### config.mk
export PLATFORM = asap7
export DESIGN_NAME = fifo_rd_ctrl
export DESIGN_NICKNAME = d
export VERILOG_FILES = /design/src/rtl/fifo_rd_ctrl.sv
export SDC_FILE = /design/constraint.sdc
export NUM_CORES = 1
export LEC_CHECK = 0
export ABC_AREA = 0
export BUFFER_PORTS_ARGS = -buffer_cell BUFx4_ASAP7_75t_R
export CAP_MARGIN = 10
export CORE_ASPECT_RATIO = 1.25
export CORE_UTILIZATION = 25
export CORNER = BC
export DETAILED_ROUTE_END_ITERATION = 6
export HOLD_SLACK_MARGIN = 2.0
export PLACE_DENSITY = 0.43
export SLEW_MARGIN = 20
export SYNTH_ARGS = -nofsm -noshare
export SYNTH_HDL_FRONTEND = slang
export SYNTH_SLANG_ARGS = --single-unit
### constraint.sdc
# times in ps, capacitances in fF
create_clock -name clk -period 260 [get_ports clk]
set_clock_uncertainty 10 [all_clocks]
set_input_delay 39 -clock clk [delete_from_list [all_inputs] [get_ports clk]]
set_output_delay 39 -clock clk [all_outputs]
set_load 5 [all_outputs]
### src/rtl/fifo_rd_ctrl.sv
// rtl/fifo_rd_ctrl.sv - burst read controller for syc_fifo
// Drains a programmed word count through a 2-entry skid buffer onto a valid/ready stream.
module fifo_rd_ctrl #(
  parameter int WIDTH = 8,
  parameter int LEN_W = 5
) (
  input  logic             clk,
  input  logic             rst,
  input  logic             start,
  input  logic [LEN_W-1:0] burst_len,
  input  logic             fifo_empty,
  input  logic [WIDTH-1:0] fifo_dout,
  output logic             fifo_re,
  output logic             m_valid,
  output logic [WIDTH-1:0] m_data,
  input  logic             m_ready,
  output logic             busy,
  output logic             done,
  output logic [LEN_W-1:0] words_out
);

  typedef enum logic [1:0] {IDLE, RUN, FLUSH, DONE} state_t;

  localparam logic [LEN_W-1:0] LEN_ONE = LEN_W'(1);

  state_t           state;
  state_t           state_next;
  logic [LEN_W-1:0] len_q;
  logic [LEN_W-1:0] issued;
  logic [WIDTH-1:0] skid0;
  logic [WIDTH-1:0] skid1;
  logic [1:0]       occ;
  logic [1:0]       occ_next;
  logic [1:0]       wr_slot;
  logic             inflight;
  logic             pop;
  logic             start_ok;
  logic             credit_ok;
  logic [2:0]       avail;

  assign m_valid   = (occ != 2'd0);
  assign m_data    = skid0;
  assign pop       = m_valid && m_ready;
  assign busy      = (state != IDLE);
  assign done      = (state == DONE);

  // Free slots once this cycle's pop and the outstanding read are accounted for.
  assign avail     = 3'd2 + {2'b00, pop} - {1'b0, occ} - {2'b00, inflight};
  assign credit_ok = (avail != 3'd0);
  assign occ_next  = occ + {1'b0, inflight} - {1'b0, pop};
  assign wr_slot   = occ - {1'b0, pop};

  always_comb begin
    state_next = state;
    fifo_re    = 1'b0;
    start_ok   = 1'b0;
    case (state)
      IDLE: begin
        if (start) begin
          start_ok   = 1'b1;
          state_next = (burst_len == '0) ? DONE : RUN;
        end
      end
      RUN: begin
        fifo_re = !fifo_empty && (issued < len_q) && credit_ok;
        if (fifo_re && ((issued + LEN_ONE) == len_q)) begin
          state_next = FLUSH;
        end
      end
      FLUSH: begin
        // Leave as soon as the buffer will be empty, so done follows the last handshake directly.
        if (occ_next == 2'd0) begin
          state_next = DONE;
        end
      end
      DONE:    state_next = IDLE;
      default: state_next = IDLE;
    endcase
  end

  always_ff @(posedge clk or posedge rst) begin
    if (rst) begin
      state     <= IDLE;
      len_q     <= '0;
      issued    <= '0;
      words_out <= '0;
      occ       <= 2'd0;
      inflight  <= 1'b0;
      skid0     <= '0;
      skid1     <= '0;
    end else begin
      state    <= state_next;
      inflight <= fifo_re;
      occ      <= occ_next;
      if (start_ok) begin
        len_q     <= burst_len;
        issued    <= '0;
        words_out <= '0;
      end else begin
        if (fifo_re) issued <= issued + LEN_ONE;
        if (pop) words_out <= words_out + LEN_ONE;
      end
      if (pop) skid0 <= skid1;
      // The captured word lands behind whatever survives this cycle's pop.
      if (inflight) begin
        if (wr_slot == 2'd0) skid0 <= fifo_dout;
        else skid1 <= fifo_dout;
      end
    end
  end

endmodule

==> results of run 1 <==
-- cell families after synthesis --
group                     count (synthesis)  synth area share (%)
buffers and inverters                    43                  8.00
DFF                                      36                  44.3
xor gates and xnor gates                  9                  4.73
other                                     1                 0.142
and+or+nand+nor                          75                  22.4
AOI/OAI and AO/OA                        54                  20.4
-- critical path, delay by kind of cell, from the launching register on --
family                 cells  cell delay, ps
AO/OA/AOI/OAI              2              52
XOR/XNOR                   1              19
buffers and inverters      1              23
flip-flops                 1              54
AND/OR/NAND/NOR            1              15
-- Yosys cell counts, types with 6 or more instances --
library cell  count
AND2x2            8
AND3x1           19
AO21x1           15
AOI211x1          8
BUFx2            10
DFFASRHQNx1      36
INVx1            29
NAND2x1          18
NOR2x1            8
OA211x2           6
OA21x2           16
OR3x1            11
XNOR2x2           7
-- layout by cell type (no fill, tap or decap) --
| cell type | netlist | routed |
|---|---|---|
| AO21x1 | 15 | 15 |
| AO22x1 | 1 | 1 |
| NAND3x1 | 1 | 1 |
| DFFASRHQNx1 | 36 | 36 |
| INVx2 | 0 | 1 |
| BUFx3 | 2 | 14 |
| NOR2x1 | 8 | 8 |
| OR3x1 | 11 | 11 |
| OR4x1 | 2 | 2 |
| OAI21x1 | 3 | 3 |
| AND3x1 | 19 | 19 |
| NAND2x1 | 18 | 18 |
| AND2x2 | 8 | 8 |
| AND4x1 | 2 | 2 |
| INVx3 | 0 | 1 |
| OAI22x1 | 1 | 1 |
| BUFx2 | 10 | 1 |
| BUFx4 | 0 | 39 |
| OA21x2 | 16 | 16 |
| TIEHIx1 | 1 | 36 |
| AOI22x1 | 1 | 1 |
| BUFx6f | 2 | 1 |
| INVx1 | 29 | 28 |
| BUFx12 | 0 | 1 |
| AO221x2 | 3 | 3 |
| OR2x2 | 3 | 3 |
| XOR2x2 | 1 | 1 |
| XNOR2x2 | 7 | 7 |
| AOI211x1 | 8 | 8 |
| XOR2x1 | 1 | 1 |
| NOR3x1 | 2 | 2 |
| OA211x2 | 6 | 6 |
| NAND2x2 | 1 | 1 |
-- worst max path at each step --
stage	start	to	slack (ps)	depth (start not counted)
global route	issued[4]$_DFFE_PP0P_	fifo_re	0.1	5
finish	inflight$_DFF_PP0_	fifo_re	6	5
detailed placement	issued[3]$_DFFE_PP0P_	fifo_re	29	5
floorplan	issued[3]$_DFFE_PP0P_	issued[3]$_DFFE_PP0P_	46	7
CTS	inflight$_DFF_PP0_	fifo_re	2	5
global placement	issued[3]$_DFFE_PP0P_	fifo_re	31	5
-- power by group through the flow --
stage / logic [mW] / registers, mW / clock network, mW
finish: 0.750 / 0.440 / 0.152
global route: 0.787 / 0.448 / 0.162
CTS: 0.746 / 0.444 / 0.158
detailed placement: 0.725 / 0.456 / 0
global placement: 0.724 / 0.456 / 0
floorplan: 0.618 / 0.428 / 0
-- layout make-up --
class                   instances  area, um2
clock buffers                   7      0.816
clock inverters                 1     0.0729
fillers                       599       80.6
inverters                      29       1.28
multi-input cells             138       14.7
flip-flops and latches         36       13.6
well taps                      90       2.62
tie cells                      36       1.57
repair buffers                 49       4.84
-- sequential cells by signal, summed over array words and instances, names as in the netlist --
signal     flops
issued         5
skid1          8
len_q          5
words_out      5
occ            2
m_data         8
inflight       1
state          2
-- through the flow --
step                      hold slack [ps]  utilization [%]
final                                4.64             32.9
after global routing                 2.95             32.9
after CTS                            3.85             32.8
after detailed placement             37.1             31.8
after global placement               37.0             31.8
after floorplan                      31.9                -
-- routing by layer --
layer | vias up | share of wire [%] | routed length [um] | global-route usage (%)
M1 | 843 | - | - | -
M2 | 1212 | 40 | 248 | 10.0
M3 | 64 | 50 | 310 | 9.29
M4 | 16 | 6.8 | 42 | 1.72
M5 | 0 | 2.3 | 14 | 1.18
M6 | 0 | 0 | 0 | 0
M7 | - | 0 | 0 | 0
-- repair_timing --
| item | CTS | global route |
|---|---|---|
| pin swaps | 1 | 1 |
| setup buffers | 3 | 2 |
| hold endpoints to repair | 0 | 0 |
| setup endpoints to repair | 1 | 1 |
| gates resized for setup | 1 | 0 |
==> flow_summary.yaml, run 1 <==
sta:
  rsz0062_at_grt: "false"
  tightestPinTransition_ps: 90.1
  slew_headroom_pct: 71.9
  fmax_ghz: 3.94
  setup_viol: 0
  setup_tns_ps: 0
  post-route-period-util_pct: 97.7
  hold_viol_final: 0
  setup_slack_ps: 5.88
  report.final.slew_viol_count: 0
  fin_crit_ps: 254
yosys:
  ys_ff_latch: 36
  yosysWarnings: 1
  synth.avg_cell_area_um2: 0.141
  synth.area.top_cells: "DFFASRHQNx1 (44%), AND3x1 (5.4%), OA21x2 (5.3%), NAND2x1 (5.1%), AOI211x1 (4.5%)"
  netlist.area_leader.share_pct: 44.3
  synthCells: 218
  synth_area_um2: 30.8
  ys_seq_area_share_pct: 44.3
  async_flop_share_pct: 100
  synth.distinct_cells: 29
  synthFlopType: "DFFASRHQNx1"
  yosysTopAreaCell: "DFFASRHQNx1"
worst_setup_path:
  cp.required_ps: 211
  startpoint_type: "register"
  crit_top_cell: "OA211x2"
  r2r-end: "issued[4]$_DFFE_PP0P_"
  cpPeakStageDelay_ps: 54
  path_class: "register to output port"
  endpoint_kind: "output port"
  crit_chain: "XOR2x1 > OA211x2 > NOR3x1 > OA211x2 > BUFx4"
  r2r-start: "inflight$_DFF_PP0_"
  cp_max_fo: 4
  rr_worst_depth: 7
  cp.arrival_ps: 205
  ff2ff_setup_slack_ps: 34
  critPathSlowestCell: "DFFASRHQNx1"
cts:
  cts_inserted_buffers: 5
  cts_sinks: 36
  clk_path_buf_depth: 2
  cts.clk_slew.worst_paths_ps: 18
  cts_tree: "built"
  root_buffer: "BUFx4"
  htree_levels: 2
  clock_latency_ps: 41
  cts_hold_buf: 0
power_and_ir_drop:
  pwr-share-seq_pct: 32.8
  leakage_nw: 19.7
  switching_share_pct: 38.6
  comb_power_share_pct: 55.9
  internal-power_mw: 0.824
  p_clk_share_pct: 11.3
  powerDensity_nw_per_um2: 34000
  switchingPower_mw: 0.518
  ir_worst_vdd_uv: 7790
  power.total_mw: 1.34
place:
  port_buffers: 34
  dp_cells: 373
  dpl_cell_area_um2: 38.2
  dp_hpwl_um: 445
  dp_slack_ps: 28.9
  place_congestion: 0.509
drt:
  wire_per_inst_um: 1.60
  dr_total_vias: 2135
  dr.pass1.iters: 3
  wl_um: 616
  drc: 0
  routed_via_density: 5.53
  drt_iter0_markers: 51
  ant_nets: 0
die:
  fp.coreArea_um2: 120
  die-height_um: 14.4
  die_area_um2: 172
  die_x_um: 11.9
  rows: 45
  ios: 35
  initial_utilization_pct: 25.7
global_route:
  grt_max_degree: 37
  grtUsageTotal_pct: 4.56
  grt_pass1_vias: 2057
  grt_pass1_wl_um: 991
  grt_overflow_total: 0
job:
  cap_violations: 0
layout:
  fin_area_um2: 39.5
  area_growth_pct: 28.3
  final_cells: 386
  antenna_cells: 0
  drive_above_1_share_pct: 34.8
  final_nets: 313
min_path:
  whs_path_depth: 2
  min-delay-start: "fifo_dout[5]"
  min_path_type: "input pin to register"
  min_to: "m_data[5]$_DFF_PP0_"
status:
  outcome: "complete, no violations"
No activity file was read; power rests on OpenSTA's default activity.
==> run 2, diff against run 1 <==
--- a/config.mk
+++ b/config.mk
@@ -13,7 +13,7 @@
 export CORNER = BC
 export DETAILED_ROUTE_END_ITERATION = 6
 export HOLD_SLACK_MARGIN = 2.0
-export PLACE_DENSITY = 0.43
+export PLACE_DENSITY_LB_ADDON = 0.15
 export SLEW_MARGIN = 20
 export SYNTH_ARGS = -nofsm -noshare
 export SYNTH_HDL_FRONTEND = slang
==> run 2 against run 1 <==
  * Sequential share of layout area is 0.11 points lower
  * Via count is 0.94% lower
  * Final cell count is 0.52% higher
  * Hold slack better by 0.20 ps
  * Register-to-register slack hardly changed
  * Critical path depth stayed put
  * Worst setup slack better by 5.5 ps
  * Critical endpoint unchanged
  * Largest cell class unchanged
  * Largest power group unchanged
==> flow_summary.yaml, run 2 (same netlist as run 1, synthesis figures left out) <==
power_and_ir_drop:
  switchingPower_mw: 0.522
  powerDensity_nw_per_um2: 34000
  internal-power_mw: 0.826
  p_clk_share_pct: 11.4
  leakage_nw: 19.9
  pwr-share-seq_pct: 32.5
  comb_power_share_pct: 56.2
  switching_share_pct: 38.7
  ir_worst_vdd_uv: 6910
worst_setup_path:
  rr_worst_depth: 7
  crit_buf_inv: 1
  critPathSlowestCell: "DFFASRHQNx1"
  cp.arrival_ps: 200
  r2r-end: "issued[4]$_DFFE_PP0P_"
  path_class: "register to output port"
  cpPeakStageDelay_ps: 54
  endpoint_kind: "output port"
  worstSetupPathDepth: 5
  ff2ff_setup_slack_ps: 33
  cp_top_family: "flip-flops"
  cp.required_ps: 211
  startpoint_type: "register"
  cp_max_fo: 4
  r2r-start: "inflight$_DFF_PP0_"
  worstSetupEndpoint: "fifo_re"
  critPathLaunch: "inflight$_DFF_PP0_"
  crit_top_cell: "OA211x2"
  crit_chain: "XOR2x1 > OA211x2 > NOR3x1 > OA211x2 > BUFx4f"
min_path:
  whs_path_depth: 2
  min_path_type: "input pin to register"
drt:
  wl_um: 625
  routed_via_density: 5.45
  ant_nets: 0
  dr.pass1.iters: 2
  drt_iter0_markers: 45
  drc: 0
  wire_per_inst_um: 1.61
  dr_total_vias: 2115
global_route:
  grtUsageTotal_pct: 4.62
  grt_max_degree: 37
  grt_pass1_vias: 1981
  grt_pass1_wl_um: 1010
  grt_overflow_total: 0
die:
  fp.coreArea_um2: 120
  die_x_um: 11.9
  die-height_um: 14.4
  initial_utilization_pct: 25.7
  ios: 35
  die_area_um2: 172
  rows: 45
sta:
  report.final.slew_viol_count: 0
  post-route-period-util_pct: 95.6
  setup_tns_ps: 0
  hold_viol_final: 0
  hold_ws_ps: 4.85
  setup_viol: 0
  tightestPinTransition_ps: 104
  fin_crit_ps: 249
  fmax_ghz: 4.02
  slew_headroom_pct: 67.5
  rsz0062_at_grt: "false"
cts:
  cts_inserted_buffers: 5
  cts_sinks: 36
  clk_path_buf_depth: 2
  htree_levels: 2
  root_buffer: "BUFx4"
  cts.clk_slew.worst_paths_ps: 17
  cts_hold_buf: 0
  cts_tree: "built"
  clock_latency_ps: 42
layout:
  area_growth_pct: 28.7
  final_cell_mix: "BUFx4 (38), DFFASRHQNx1 (36), TIEHIx1 (36), INVx1 (28), AND3x1 (19)"
  drive_above_1_share_pct: 35.2
  final_cells: 388
  utilization_pct: 33.0
  final_nets: 315
  final_common_cell: "BUFx4"
  antenna_cells: 0
status:
  outcome: "complete, no violations"
job:
  cap_violations: 0
place:
  place_congestion: 0.497
  dp_hpwl_um: 453
  port_buffers: 34
  dp_cells: 373
## run 2: through the flow
stage	worst slack (ps)	instance area, um2	total power, mW
final	11.4	39.6	1.35
after global routing	4.55	39.6	1.40
after CTS	2.40	39.2	1.34
after detailed placement	27.9	38.1	1.18
after global placement	30.3	38.1	1.18
after floorplan	46.1	32.3	1.05
## run 2: how the worst min path moves through the flow
stage,from,to
3_5_place_dp,skid1[3]$_DFFE_PP0P_,skid1[3]$_DFFE_PP0P_
6_report,fifo_dout[0],m_data[0]$_DFF_PP0_
2_1_floorplan,fifo_dout[0],m_data[0]$_DFF_PP0_
3_3_place_gp,skid1[4]$_DFFE_PP0P_,skid1[4]$_DFFE_PP0P_
5_1_grt,fifo_dout[0],m_data[0]$_DFF_PP0_
4_1_cts,fifo_dout[0],m_data[0]$_DFF_PP0_
## run 2: power by group through the flow
stage | logic (mW) | clock network (mW) | registers [mW]
detailed placement | 0.731 | 0 | 0.452
finish | 0.757 | 0.154 | 0.437
CTS | 0.744 | 0.157 | 0.444
global route | 0.796 | 0.164 | 0.445
floorplan | 0.618 | 0 | 0.428
global placement | 0.727 | 0 | 0.451
## run 2: per-layer routing
metal  track usage, %  up-vias  wire length (um)
M5               1.23        0                13
M1                  -      848                 -
M3               9.13       67               313
M2               10.4     1185               255
M4               1.77       15                42
M6                  0        0                 0
M7                  0        -                 0
## run 2: area by class of cell
cell class,instances,area [um2]
clock buffer,7,0.816
clock inverter,1,0.0729
fill,632,80.4
inverter,29,1.28
multi-input combinational,138,14.7
sequential,36,13.6
tap,90,2.62
tie,36,1.57
timing repair buffer,51,4.97
## run 2: what timing repair did
action | in CTS | in global routing
setup endpoints to repair | 1 | 1
cloned | 0 | 0
endpoints found under the hold margin | 0 | 0
pin swaps | 1 | 2
setup buffers | 2 | 5
resized for setup | 1 | 1
==> run 3, diff against run 2 <==
--- a/config.mk
+++ b/config.mk
@@ -12,6 +12,7 @@
 export CORE_UTILIZATION = 25
 export CORNER = BC
 export DETAILED_ROUTE_END_ITERATION = 6
+export GPL_TIMING_DRIVEN = 0
 export HOLD_SLACK_MARGIN = 2.0
 export PLACE_DENSITY_LB_ADDON = 0.15
 export SLEW_MARGIN = 20
==> run 3 against run 2 <==
  * Die area unchanged
  * Register-to-register slack worse by 4 ps
  * First-iteration DRC count increased by 27%
  * Global-route usage rose by 0.095 points
  * Via count grew 3.8%
  * Maximum frequency shrank 0.91%
  * Sequential share of layout area is 1.2 points lower
  * Non-clock buffer count increased by 14
  * Sequential power shrank 4%
  * Flip-flop and latch count unchanged
  * Critical path depth increased by 2
  * Hold slack about the same
  * Largest cell class unchanged
  * Largest power group unchanged
  * Highest routed layer unchanged
==> flow_summary.yaml, run 3 (same netlist as run 1, synthesis figures left out) <==
sta:
  slew_headroom_pct: 76.3
  rsz0062_at_grt: "false"
  post-route-period-util_pct: 96.5
  hold_ws_ps: 4.88
  hold_viol_final: 0
  setup_tns_ps: 0
  setup_slack_ps: 9.14
  fmax_ghz: 3.99
  setup_viol: 0
  fin_crit_ps: 251
  tightestPinTransition_ps: 75.9
  report.final.slew_viol_count: 0
die:
  rows: 45
  die_area_um2: 172
  die-height_um: 14.4
  ios: 35
  fp.coreArea_um2: 120
  die_x_um: 11.9
  initial_utilization_pct: 25.7
place:
  port_buffers: 34
  dpl_cell_area_um2: 38.4
  dp_slack_ps: 27.2
  dp_hpwl_um: 448
  dp_cells: 377
  place_congestion: 0.519
layout:
  antenna_cells: 0
  final_common_cell: "BUFx4"
  final_nets: 329
  final_cells: 402
  seq_area_um2: 13.6
  multiInputGateArea_um2: 14.7
  area_growth_pct: 33.4
  final_cell_mix: "BUFx4 (38), DFFASRHQNx1 (36), TIEHIx1 (36), INVx1 (28), AND3x1 (19)"
  nFillCells: 617
  utilization_pct: 34.2
  drive_above_1_share_pct: 38.1
  fin_area_um2: 41.1
cts:
  cts.clk_slew.worst_paths_ps: 17
  cts_sinks: 36
  cts_inserted_buffers: 5
  root_buffer: "BUFx4"
  cts_hold_buf: 0
  htree_levels: 2
  clock_latency_ps: 41
  cts_tree: "built"
  clk_path_buf_depth: 2
worst_setup_path:
  endpoint_kind: "output port"
  startpoint_type: "register"
  critPathSlowestCell: "DFFASRHQNx1"
  path_class: "register to output port"
  cpPeakStageDelay_ps: 43
  crit_top_cell: "BUFx6f"
  cp_top_family: "compound AO/OA/AOI/OAI gates"
  crit_chain: "BUFx6f > XOR2x1 > OA211x2 > NOR3x1 > OA211x2 > BUFx6f > BUFx6f"
  cp_max_fo: 4
  ff2ff_setup_slack_ps: 29
  crit_buf_inv: 3
  cp.arrival_ps: 202
  cp.required_ps: 211
global_route:
  grt_max_degree: 37
  grt_pass1_vias: 2038
  grt_overflow_total: 0
  grtUsageTotal_pct: 4.72
  grt_pass1_wl_um: 1020
drt:
  wl_um: 637
  drc: 0
  dr.pass1.iters: 2
  routed_via_density: 5.46
  drt_iter0_markers: 57
  ant_nets: 0
  dr_total_vias: 2196
  wire_per_inst_um: 1.58
power_and_ir_drop:
  leakage_nw: 21.1
  powerDensity_nw_per_um2: 34000
  power.total_mw: 1.40
  ir_worst_vdd_uv: 6810
job:
  cap_violations: 0
min_path:
  min_path_type: "input pin to register"
status:
  outcome: "complete, no violations"
[run 3: layout make-up]
class / count / area share [%]
multi-input combinational: 138 / 35.7
sequential: 36 / 33.2
timing repair buffer: 51 / 12.6
tap: 90 / 6.39
tie: 36 / 3.83
inverter: 29 / 3.12
buffer: 14 / 2.94
clock buffer: 7 / 2.09
clock inverter: 1 / 0.177
[run 3: repair_timing]
action | in CTS | in global routing
cloned | 0 | 0
resized for setup | 3 | 1
pin swaps | 2 | 0
setup endpoints to repair | 1 | 1
setup buffers | 12 | 3
[run 3: metal layers]
| metal | wire length, um | global-route usage [%] | vias up |
|---|---|---|---|
| M5 | 16 | 1.30 | 0 |
| M6 | 0 | 0 | 0 |
| M1 | - | - | 875 |
| M4 | 52 | 1.74 | 15 |
| M3 | 303 | 9.03 | 90 |
| M7 | 0 | 0 | - |
| M2 | 264 | 11.0 | 1216 |
[run 3: path summary, 6_finish.rpt]
| kind | cells after the start | endpoint | startpoint |
|---|---|---|---|
| hold / removal | 2 | m_data[4]$_DFF_PP0_ | fifo_dout[4] |
| max in group asynchronous | 4 | inflight$_DFF_PP0_ | rst |
| setup reg to reg | 9 | issued[4]$_DFFE_PP0P_ | inflight$_DFF_PP0_ |
| min in group asynchronous | 2 | words_out[3]$_DFFE_PP0P_ | rst |
| setup / recovery | 7 | fifo_re | inflight$_DFF_PP0_ |
| hold reg to reg | 2 | skid1[7]$_DFFE_PP0P_ | skid1[7]$_DFFE_PP0P_ |
[run 3: where the power goes]
group | total [mW] | internal [mW] | switching [mW] | leakage, nW
Sequential | 0.420 | 0.349 | 0.0710 | 4.22
Combinational | 0.821 | 0.436 | 0.385 | 16.1
Clock | 0.157 | 0.0825 | 0.0748 | 0.734
Total | 1.40 | 0.867 | 0.531 | 21.1
